`config.mk`:
```
export PLATFORM = asap7
export DESIGN_NAME = i2c_pwm_bank
export DESIGN_NICKNAME = d
export VERILOG_FILES = /design/src/rtl/i2c_pwm_bank.sv
export SDC_FILE = /design/constraint.sdc
export NUM_CORES = 1
export LEC_CHECK = 0
export BUFFER_PORTS_ARGS = -buffer_cell BUFx4_ASAP7_75t_R
export CORE_MARGIN = 1.5
export CORE_UTILIZATION = 45
export CORNER = BC
export DETAILED_ROUTE_END_ITERATION = 10
export HOLD_SLACK_MARGIN = 10.0
export PLACE_DENSITY_LB_ADDON = 0.3
export SKIP_LAST_GASP = 1
export SYNTH_ARGS = -nofsm -noshare
export SYNTH_HDL_FRONTEND = slang
export SYNTH_SLANG_ARGS = --single-unit
```
`constraint.sdc`:
```
# times in ps, capacitances in fF
create_clock -name clk -period 313 [get_ports clk]
set_input_delay 93.9 -clock clk [delete_from_list [all_inputs] [get_ports clk]]
set_output_delay 93.9 -clock clk [all_outputs]
set_load 10 [all_outputs]
```
`src/rtl/i2c_pwm_bank.sv`:
```
// i2c_pwm_bank: I2C slave exposing NUM_CH duty registers that drive glitch-free PWM LED outputs.
// Optional feature macro: I2C_READ_EN enables read transfers (R/W=1); without it reads are NACKed.
module i2c_pwm_bank #(
    parameter logic [6:0] ADDRESS  = 7'h4A,
    parameter int         NUM_CH   = 4,
    parameter int         PWM_DIV  = 15,
    parameter logic [7:0] DUTY_RST = 8'h00
) (
    input  logic              clk,
    input  logic              reset,
    input  logic              scl_i,
    output logic              scl_o,
    input  logic              sda_i,
    output logic              sda_o,
    output logic [NUM_CH-1:0] led_o
);
    localparam int          IW   = (NUM_CH > 1) ? $clog2(NUM_CH) : 1;
    localparam logic [7:0]  NCH  = 8'(NUM_CH);
    localparam logic [7:0]  LAST = 8'(NUM_CH - 1);
    localparam logic [15:0] DIV  = 16'(PWM_DIV);

    typedef enum logic [3:0] {
        IDLE, ADDR, ADDR_ACK, PTR, PTR_ACK, WDATA, WDATA_ACK, RDATA, RDATA_ACK
    } state_t;

    state_t      state, state_n;
    logic [2:0]  scl_s, sda_s;
    logic [7:0]  sh, sh_n, ptr, ptr_n, ptr_inc;
    logic [3:0]  bits, bits_n;
    logic        sda_n, wr_en;
    logic        scl_rise, scl_fall, start, stop, bit_in, tick, wrap;
    logic [7:0]  duty   [NUM_CH];
    logic [7:0]  shadow [NUM_CH];
    logic [15:0] pre;
    logic [7:0]  cnt;
`ifdef I2C_READ_EN
    logic        rw, rw_n;
    logic [7:0]  rd_byte;
`endif

    // No clock stretching: SCL is never pulled low.
    assign scl_o = 1'b1;

    // Edges come from the synchronised value (bit 1) against its history (bit 2).
    assign bit_in   = sda_s[1];
    assign scl_rise = scl_s[1] & ~scl_s[2];
    assign scl_fall = ~scl_s[1] & scl_s[2];
    assign start    = scl_s[1] & scl_s[2] & ~sda_s[1] & sda_s[2];
    assign stop     = scl_s[1] & scl_s[2] & sda_s[1] & ~sda_s[2];
    assign ptr_inc  = (ptr >= LAST) ? 8'h00 : ptr + 8'h01;
    assign tick     = pre == DIV;
    assign wrap     = tick && cnt == 8'hFF;
`ifdef I2C_READ_EN
    assign rd_byte  = (ptr < NCH) ? duty[ptr[IW-1:0]] : 8'h00;
`endif

    // Synchronisers and protocol state registers.
    always_ff @(posedge clk) begin
        if (reset) begin
            scl_s <= 3'b111;
            sda_s <= 3'b111;
            state <= IDLE;
            sh    <= 8'h00;
            ptr   <= 8'h00;
            bits  <= 4'd0;
            sda_o <= 1'b1;
`ifdef I2C_READ_EN
            rw    <= 1'b0;
`endif
        end else begin
            scl_s <= {scl_s[1:0], scl_i};
            sda_s <= {sda_s[1:0], sda_i};
            state <= state_n;
            sh    <= sh_n;
            ptr   <= ptr_n;
            bits  <= bits_n;
            sda_o <= sda_n;
`ifdef I2C_READ_EN
            rw    <= rw_n;
`endif
        end
    end

    // Protocol next-state: bits sampled on SCL rise, SDA changes on SCL fall.
    always_comb begin
        state_n = state;
        sh_n    = sh;
        ptr_n   = ptr;
        bits_n  = bits;
        sda_n   = sda_o;
        wr_en   = 1'b0;
`ifdef I2C_READ_EN
        rw_n    = rw;
`endif
        if (stop) begin
            state_n = IDLE;
            sda_n   = 1'b1;
        end else if (start) begin
            state_n = ADDR;
            bits_n  = 4'd0;
            sda_n   = 1'b1;
        end else begin
            case (state)
                ADDR: begin
                    if (scl_rise) begin
                        sh_n   = {sh[6:0], bit_in};
                        bits_n = bits + 4'd1;
                    end else if (scl_fall && bits == 4'd8) begin
                        bits_n  = 4'd0;
`ifdef I2C_READ_EN
                        rw_n    = sh[0];
                        state_n = (sh[7:1] == ADDRESS) ? ADDR_ACK : IDLE;
                        sda_n   = sh[7:1] != ADDRESS;
`else
                        state_n = (sh[7:1] == ADDRESS && !sh[0]) ? ADDR_ACK : IDLE;
                        sda_n   = !(sh[7:1] == ADDRESS && !sh[0]);
`endif
                    end
                end
                ADDR_ACK: begin
                    if (scl_fall) begin
                        sda_n   = 1'b1;
                        bits_n  = 4'd0;
                        state_n = PTR;
`ifdef I2C_READ_EN
                        if (rw) begin
                            state_n = RDATA;
                            sda_n   = rd_byte[7];
                            sh_n    = {rd_byte[6:0], 1'b0};
                            bits_n  = 4'd1;
                        end
`endif
                    end
                end
                PTR: begin
                    if (scl_rise) begin
                        sh_n   = {sh[6:0], bit_in};
                        bits_n = bits + 4'd1;
                    end else if (scl_fall && bits == 4'd8) begin
                        ptr_n   = sh;
                        sda_n   = 1'b0;
                        bits_n  = 4'd0;
                        state_n = PTR_ACK;
                    end
                end
                PTR_ACK, WDATA_ACK: begin
                    if (scl_fall) begin
                        sda_n   = 1'b1;
                        bits_n  = 4'd0;
                        state_n = WDATA;
                    end
                end
                WDATA: begin
                    if (scl_rise) begin
                        sh_n   = {sh[6:0], bit_in};
                        bits_n = bits + 4'd1;
                    end else if (scl_fall && bits == 4'd8) begin
                        wr_en   = ptr < NCH;
                        ptr_n   = ptr_inc;
                        sda_n   = 1'b0;
                        bits_n  = 4'd0;
                        state_n = WDATA_ACK;
                    end
                end
`ifdef I2C_READ_EN
                RDATA: begin
                    if (scl_fall) begin
                        if (bits == 4'd0) begin
                            sda_n  = rd_byte[7];
                            sh_n   = {rd_byte[6:0], 1'b0};
                            bits_n = 4'd1;
                        end else if (bits == 4'd8) begin
                            sda_n   = 1'b1;
                            bits_n  = 4'd0;
                            state_n = RDATA_ACK;
                        end else begin
                            sda_n  = sh[7];
                            sh_n   = {sh[6:0], 1'b0};
                            bits_n = bits + 4'd1;
                        end
                    end
                end
                RDATA_ACK: begin
                    if (scl_rise) begin
                        state_n = bit_in ? IDLE : RDATA;
                        ptr_n   = bit_in ? ptr : ptr_inc;
                    end
                end
`endif
                default: begin
                    state_n = IDLE;
                end
            endcase
        end
    end

    // Duty registers written from the received byte at the end of a data byte.
    always_ff @(posedge clk) begin
        for (int i = 0; i < NUM_CH; i++) begin
            if (reset) duty[i] <= DUTY_RST;
            else if (wr_en && ptr[IW-1:0] == IW'(i)) duty[i] <= sh;
        end
    end

    // PWM timebase; shadows reload only at counter wrap so a period never glitches.
    always_ff @(posedge clk) begin
        if (reset) begin
            pre   <= 16'd0;
            cnt   <= 8'd0;
            led_o <= '0;
            for (int i = 0; i < NUM_CH; i++) shadow[i] <= DUTY_RST;
        end else begin
            pre <= tick ? 16'd0 : pre + 16'd1;
            if (tick) cnt <= cnt + 8'd1;
            for (int i = 0; i < NUM_CH; i++) begin
                if (wrap) shadow[i] <= duty[i];
                led_o[i] <= cnt < shadow[i];
            end
        end
    end
endmodule

```
==> run_summary.xml, run 1 <==
<?xml version="1.0" encoding="UTF-8"?>
<metrics>
  <group name="clock_network">
    <metric name="cts.reportedPaths.clkPinSlew" unit="ps">11</metric>
    <metric name="cts_tree" unit="">built</metric>
    <metric name="htree_levels" unit="">4</metric>
    <metric name="cts-hold-fix-buffers" unit="">0</metric>
    <metric name="clockBufferDepth" unit="">2</metric>
    <metric name="worstSkewPairLatency" unit="ps">62</metric>
    <metric name="clk_root_buffer_cell" unit="">BUFx4</metric>
    <metric name="post_cts.resized_instances" unit="">0</metric>
    <metric name="cts_buffers" unit="">17</metric>
    <metric name="cts.sinks" unit="">122</metric>
    <metric name="postCtsSetupBuffers" unit="">0</metric>
  </group>
  <group name="drt">
    <metric name="wire_per_inst" unit="um">1.97</metric>
    <metric name="drt-m2-wl" unit="um">561</metric>
    <metric name="dr.pass1.iters" unit="">4</metric>
    <metric name="m3RoutedLength" unit="um">651</metric>
    <metric name="detailroute.via_count" unit="">4822</metric>
    <metric name="drt_wl_total" unit="um">1310</metric>
    <metric name="drt_iter0_drc" unit="">116</metric>
    <metric name="vias_per_cell" unit="">7.26</metric>
    <metric name="remaining_drc_errors" unit="">0</metric>
    <metric name="antenna_violating_nets_post_route" unit="">0</metric>
    <metric name="wl_m4" unit="um">72</metric>
  </group>
  <group name="grt">
    <metric name="grt_util_all_layers" unit="">0.0626</metric>
    <metric name="grt_pass1_vias" unit="">4488</metric>
    <metric name="grt_remaining_overflow" unit="">0</metric>
    <metric name="grt_max_degree" unit="">44</metric>
    <metric name="global_route_wire_length_before_repair" unit="um">2140</metric>
  </group>
  <group name="power">
    <metric name="power_switching_share" unit="">0.205</metric>
    <metric name="power.leakage" unit="nW">55.0</metric>
    <metric name="combPwrFrac" unit="">0.027</metric>
    <metric name="clock_power_share" unit="">0.517</metric>
    <metric name="ir_drop" unit="V">0.00466</metric>
    <metric name="seqPwrFrac" unit="">0.456</metric>
    <metric name="power_report.internal_total" unit="mW">1.04</metric>
    <metric name="p_sw" unit="mW">0.268</metric>
    <metric name="power.density" unit="nW/um^2">15400</metric>
  </group>
  <group name="placement">
    <metric name="port_buffers" unit="">8</metric>
    <metric name="hpwl" unit="um">926</metric>
    <metric name="gp_congestion" unit="">0.529</metric>
  </group>
  <group name="worst_setup_path">
    <metric name="critical_path_arrival" unit="ps">323</metric>
    <metric name="timing.setup.critical_path_class" unit="">reg -&gt; reg</metric>
    <metric name="end_kind" unit="">register</metric>
    <metric name="crit_required" unit="ps">360</metric>
    <metric name="start_kind" unit="">register</metric>
    <metric name="worst-path-max-fanout" unit="">13</metric>
    <metric name="r2r_cells" unit="">6</metric>
  </group>
  <group name="finish">
    <metric name="final_layout_size_suffix_gt1_frac" unit="">0.275</metric>
    <metric name="final-seq-area" unit="sq um">35.6</metric>
    <metric name="fillCellCount" unit="">834</metric>
    <metric name="multi_input_comb_area" unit="sq um">37.2</metric>
    <metric name="layout-area-overhead-vs-synth" unit="%">8.24</metric>
    <metric name="final_core_utilization" unit="">0.498</metric>
    <metric name="antenna_cells_inserted" unit="">0</metric>
    <metric name="design.final.nets" unit="">559</metric>
  </group>
  <group name="sta">
    <metric name="final-max-slew-violation-count" unit="">0</metric>
    <metric name="grt_setup_unrepaired" unit="">false</metric>
    <metric name="worst_pin_slew" unit="ps">99.9</metric>
    <metric name="slew-limit-headroom" unit="">0.688</metric>
    <metric name="share_of_the_cycle_needed_by_the_critical_path_after_routing" unit="">0.882</metric>
    <metric name="totalNegativeSetupSlack" unit="ps">0</metric>
    <metric name="fin_worst_skew" unit="ps">3.88</metric>
    <metric name="period_minus_slack" unit="ps">276</metric>
    <metric name="fmax" unit="GHz">3.62</metric>
    <metric name="total_count_of_hold_check_failures_in_the_final_report" unit="">0</metric>
    <metric name="setup-violations-final" unit="">0</metric>
  </group>
  <group name="floorplan">
    <metric name="design.die.area" unit="sq um">263</metric>
    <metric name="die_w" unit="um">16.2</metric>
    <metric name="std_cell_rows" unit="">48</metric>
    <metric name="core" unit="sq um">171</metric>
    <metric name="num_io_pins" unit="">10</metric>
    <metric name="starting_density_of_the_core" unit="">0.460</metric>
    <metric name="die_height" unit="um">16.2</metric>
  </group>
  <group name="synth">
    <metric name="avgSynthCellArea" unit="sq um">0.142</metric>
    <metric name="ys_seq_elements" unit="">122</metric>
    <metric name="ys_top_cells_by_area" unit="">DFFHQNx1 (45%), OAI22x1 (5.9%), OR3x1 (4.5%)</metric>
    <metric name="synth_top_cell_by_area" unit="">DFFHQNx1</metric>
    <metric name="post_synth_num_cell_types" unit="">36</metric>
    <metric name="synth_top_cell_area_share" unit="">0.453</metric>
    <metric name="mappedNetlistNets" unit="">556</metric>
    <metric name="yosys_warnings" unit="">1</metric>
    <metric name="seq_area_frac_synth" unit="">0.453</metric>
    <metric name="syn-instance-count" unit="">552</metric>
    <metric name="netlist_area" unit="sq um">78.6</metric>
  </group>
  <group name="hold_path">
    <metric name="holdPathStages" unit="">1</metric>
    <metric name="worst_hold_path_type" unit="">reg -&gt; reg</metric>
  </group>
  <group name="status">
    <metric name="status" unit="">finished clean</metric>
  </group>
  <group name="job">
    <metric name="max_cap_viol_count" unit="">0</metric>
  </group>
</metrics>
## path summary, 6_finish.rpt
check,to,start,slack [ps]
worst max register to register,shadow[3][7]$_SDFFCE_PN0P_,pre[0]$_SDFF_PP0_,37
worst min-delay path,sda_s[1]$_SDFF_PP1_,sda_s[0]$_SDFF_PP1_,30
worst max-delay path,shadow[3][7]$_SDFFCE_PN0P_,pre[0]$_SDFF_PP0_,37
worst min register to register,sda_s[1]$_SDFF_PP1_,sda_s[0]$_SDFF_PP1_,30
## layout make-up
type / instances / area share
Timing Repair Buffer: 18 / 0.0226
Tap cell: 96 / 0.0329
Clock inverter: 4 / 0.00343
Multi-Input combinational cell: 343 / 0.437
Tie cell: 1 / 0.000514
Clock buffer: 28 / 0.0586
Inverter: 52 / 0.0267
Sequential cell: 122 / 0.418
## Yosys cell counts
library cell / number
AND2x2: 16
AND3x1: 22
AND4x1: 9
AND5x1: 1
AO21x1: 15
AO221x1: 5
AO22x1: 3
AO32x1: 2
AOI211x1: 1
AOI21x1: 10
BUFx12f: 3
BUFx2: 20
BUFx3: 5
BUFx4f: 1
BUFx6f: 5
DFFHQNx1: 122
INVx1: 52
MAJx2: 11
NAND2x1: 38
NAND3x1: 3
NOR2x1: 9
NOR3x1: 2
OA211x2: 26
OA21x2: 18
OA222x2: 1
OA22x2: 1
OAI21x1: 29
OAI22x1: 32
OR2x2: 17
OR3x1: 40
OR3x4: 2
OR4x1: 10
OR5x1: 6
TIEHIx1: 1
XNOR2x2: 10
XOR2x2: 4
## cell families after synthesis
group / share of synthesized area
AND/OR/NAND/NOR: 0.207
adder cells (fa/ha/maj): 0.0184
other: 0.000556
AO/OA/AOI/OAI: 0.219
XOR/XNOR: 0.0286
flip-flops: 0.453
buffers and inverters: 0.0738
## stage by stage
stage	hold WS [ps]	instance area, sq um	power (mW)	setup slack, ps	instances
2_1_floorplan	30.4	78.6	0.647	57.9	552
3_3_place_gp	31.1	79.8	0.649	50.5	632
3_5_place_dp	31.1	79.8	0.650	43.8	632
4_1_cts	30.8	85.1	1.31	36.2	664
5_1_grt	31.0	85.1	1.34	28.6	664
6_report	29.7	85.1	1.31	37.0	664
## power groups by stage
| stage | clock (mW) | combinational [mW] | sequential [mW] |
|---|---|---|---|
| 2_1_floorplan | 0 | 0.0337 | 0.613 |
| 3_3_place_gp | 0 | 0.0353 | 0.614 |
| 3_5_place_dp | 0 | 0.0356 | 0.614 |
| 4_1_cts | 0.682 | 0.0358 | 0.597 |
| 5_1_grt | 0.702 | 0.0372 | 0.596 |
| 6_report | 0.677 | 0.0358 | 0.596 |
## layout by cell type (no fill, tap or decap), types with 9 or more instances in the layout
master      n
AND2x2     16
AND3x1     22
AND4x1      9
AO21x1     15
AOI21x1    10
BUFx10     16
BUFx4       9
DFFHQNx1  122
INVx1      52
MAJx2      11
NAND2x1    38
NOR2x1      9
OA211x2    26
OA21x2     18
OAI21x1    29
OAI22x1    32
OR2x2      17
OR3x1      40
OR4x1      10
XNOR2x2    10
## registers in the layout (all words and copies together), names as in the netlist
register  flops
sh            8
ptr           8
state         3
duty         32
cnt           8
sda_o         1
pre          16
scl_s         3
bits          4
sda_s         3
led_o         4
shadow       32
## critical path, cell delays in order (launching register included)
cell and delay (ps):
DFFHQNx1 48, OR4x1 45, OR5x1 47, OR4x1 36, OR2x2 37, BUFx6f 27, OAI22x1 14
## per-layer routing
metal,track usage,vias to the layer above,part of all wire
M3,0.123,165,0.50
M4,0.0213,21,0.055
M7,0,-,0
M5,0.0175,0,0.015
M2,0.143,2689,0.43
M1,-,1947,-
M6,0,0,0
Note: power is estimated with default switching activity, not from simulation.
==> inputs of run 2 (changes only) <==
- CORE_UTILIZATION: 45 -> 50
- clock period: 313 -> 280 ps (I/O delays scaled with it)
==> run_summary.xml, run 2 (synthesized netlist as in run 1, its figures left out) <==
<?xml version="1.0" encoding="UTF-8"?>
<metrics>
  <group name="floorplan">
    <metric name="num_io_pins" unit="">10</metric>
    <metric name="core" unit="sq um">152</metric>
    <metric name="die_height" unit="um">15.5</metric>
    <metric name="std_cell_rows" unit="">45</metric>
    <metric name="starting_density_of_the_core" unit="">0.519</metric>
    <metric name="design.die.area" unit="sq um">241</metric>
    <metric name="die_w" unit="um">15.5</metric>
  </group>
  <group name="placement">
    <metric name="hpwl" unit="um">904</metric>
    <metric name="gp_congestion" unit="">0.525</metric>
    <metric name="placement.setup.worst_slack" unit="ps">25.5</metric>
    <metric name="place_inst" unit="">629</metric>
    <metric name="port_buffers" unit="">8</metric>
  </group>
  <group name="power">
    <metric name="ir_drop" unit="V">0.00551</metric>
    <metric name="power.density" unit="nW/um^2">17500</metric>
    <metric name="design_power_total" unit="mW">1.49</metric>
    <metric name="power.leakage" unit="nW">55.8</metric>
  </group>
  <group name="sta">
    <metric name="postLayoutSetupSlackWorst" unit="ps">17.0</metric>
    <metric name="worst_pin_slew" unit="ps">76.6</metric>
    <metric name="period_minus_slack" unit="ps">263</metric>
    <metric name="fmax" unit="GHz">3.80</metric>
    <metric name="grt_setup_unrepaired" unit="">false</metric>
    <metric name="totalNegativeSetupSlack" unit="ps">0</metric>
    <metric name="final-max-slew-violation-count" unit="">0</metric>
    <metric name="total_count_of_hold_check_failures_in_the_final_report" unit="">0</metric>
    <metric name="setup-violations-final" unit="">0</metric>
    <metric name="slew-limit-headroom" unit="">0.761</metric>
    <metric name="share_of_the_cycle_needed_by_the_critical_path_after_routing" unit="">0.939</metric>
    <metric name="fin_worst_skew" unit="ps">4.42</metric>
  </group>
  <group name="worst_setup_path">
    <metric name="worst-path-max-fanout" unit="">19</metric>
    <metric name="end_kind" unit="">register</metric>
    <metric name="critical_path_arrival" unit="ps">309</metric>
    <metric name="crit_required" unit="ps">326</metric>
    <metric name="timing.setup.critical_path_class" unit="">reg -&gt; reg</metric>
    <metric name="start_kind" unit="">register</metric>
  </group>
  <group name="finish">
    <metric name="layout-area-overhead-vs-synth" unit="%">8.63</metric>
    <metric name="mostFrequentLayoutCell" unit="">DFFHQNx1</metric>
    <metric name="post_layout_nonfiller_instances" unit="">660</metric>
    <metric name="fillCellCount" unit="">748</metric>
    <metric name="final_core_utilization" unit="">0.563</metric>
    <metric name="commonest_non_fill_non_tap_cells_in_the_layout" unit="">DFFHQNx1 (122), INVx1 (52), OR3x1 (40)</metric>
    <metric name="final_layout_size_suffix_gt1_frac" unit="">0.277</metric>
    <metric name="antenna_cells_inserted" unit="">0</metric>
    <metric name="reg_top3" unit="">duty x32, shadow x32, pre x16</metric>
    <metric name="design.final.nets" unit="">562</metric>
  </group>
  <group name="grt">
    <metric name="grt_util_all_layers" unit="">0.0678</metric>
    <metric name="grt_pass1_vias" unit="">4540</metric>
    <metric name="grt_remaining_overflow" unit="">0</metric>
    <metric name="global_route_wire_length_before_repair" unit="um">2170</metric>
    <metric name="grt_max_degree" unit="">44</metric>
  </group>
  <group name="drt">
    <metric name="detailroute.via_count" unit="">4887</metric>
    <metric name="dr.pass1.iters" unit="">4</metric>
    <metric name="wire_per_inst" unit="um">1.97</metric>
    <metric name="remaining_drc_errors" unit="">0</metric>
    <metric name="drt_iter0_drc" unit="">168</metric>
    <metric name="antenna_violating_nets_post_route" unit="">0</metric>
    <metric name="drt_wl_total" unit="um">1300</metric>
    <metric name="vias_per_cell" unit="">7.40</metric>
  </group>
  <group name="clock_network">
    <metric name="cts-hold-fix-buffers" unit="">0</metric>
    <metric name="cts.sinks" unit="">122</metric>
    <metric name="clk_root_buffer_cell" unit="">BUFx4</metric>
    <metric name="htree_levels" unit="">4</metric>
    <metric name="cts_tree" unit="">built</metric>
    <metric name="cts.reportedPaths.clkPinSlew" unit="ps">10</metric>
    <metric name="clockBufferDepth" unit="">2</metric>
    <metric name="post_cts.resized_instances" unit="">0</metric>
    <metric name="postCtsSetupBuffers" unit="">0</metric>
    <metric name="worstSkewPairLatency" unit="ps">62</metric>
    <metric name="cts_buffers" unit="">17</metric>
  </group>
  <group name="status">
    <metric name="status" unit="">finished clean</metric>
  </group>
  <group name="job">
    <metric name="max_cap_viol_count" unit="">0</metric>
  </group>
  <group name="hold_path">
    <metric name="worst_hold_path_type" unit="">reg -&gt; reg</metric>
  </group>
</metrics>
[run 2: cell count changes in the layout (fill, tap and decap cells not counted)]
| cell | previous run | this run |
|---|---|---|
| BUFx12 | 2 | 1 |
| BUFx3 | 6 | 9 |
| INVx3 | 4 | 3 |
| BUFx24 | 1 | 2 |
| BUFx4f | 3 | 5 |
| BUFx2 | 5 | 3 |
[run 2: routing by layer]
metal | up-vias | track usage | wire [um] | part of all wire
M2 | 2714 | 0.156 | 565 | 0.43
M6 | 0 | 0 | 0 | 0
M7 | - | 0 | 0 | 0
M3 | 199 | 0.133 | 637 | 0.49
M5 | 0 | 0.0187 | 21 | 0.016
M4 | 22 | 0.0225 | 76 | 0.058
M1 | 1952 | - | - | -
[run 2: area by class of cell]
| cell class | count | area, sq um | share of cell area |
|---|---|---|---|
| clock buffers | 28 | 5.28 | 0.0618 |
| clock inverters | 3 | 0.219 | 0.00256 |
| inverters | 52 | 2.27 | 0.0266 |
| multi-input cells | 343 | 37.2 | 0.435 |
| flip-flops and latches | 122 | 35.6 | 0.417 |
| well taps | 90 | 2.62 | 0.0307 |
| tie cells | 1 | 0.0437 | 0.000512 |
| repair buffers | 21 | 2.19 | 0.0256 |
[run 2: path summary, 6_finish.rpt]
| kind | start | end | slack, ps | cells after the start |
|---|---|---|---|---|
| min reg2reg | sda_s[0]$_SDFF_PP1_ | sda_s[1]$_SDFF_PP1_ | 31 | 1 |
| max | pre[1]$_SDFF_PP0_ | shadow[1][3]$_SDFFCE_PN0P_ | 17 | 6 |
| max reg2reg | pre[1]$_SDFF_PP0_ | shadow[1][3]$_SDFFCE_PN0P_ | 17 | 6 |
| min | sda_s[0]$_SDFF_PP1_ | sda_s[1]$_SDFF_PP1_ | 31 | 1 |
[run 2: worst max-delay path, stage by stage (launching register included)]
cell      delay [ps]
DFFHQNx1          46
OR4x1             45
OR5x1             47
OR4x1             35
OR2x2             29
BUFx6f            25
OAI22x1           14
[run 2: stage by stage]
step	hold slack, ps	area, sq um
2_1_floorplan	30.4	78.6
3_3_place_gp	30.8	79.9
3_5_place_dp	31.0	79.9
4_1_cts	31.6	85.4
5_1_grt	32.3	85.4
6_report	31.2	85.4
[run 2: power by group]
group	leakage (nW)	switching (mW)	internal [mW]
Clock	5.06	0.270	0.517
Sequential	19.9	0.00339	0.663
Combinational	30.8	0.0266	0.0139
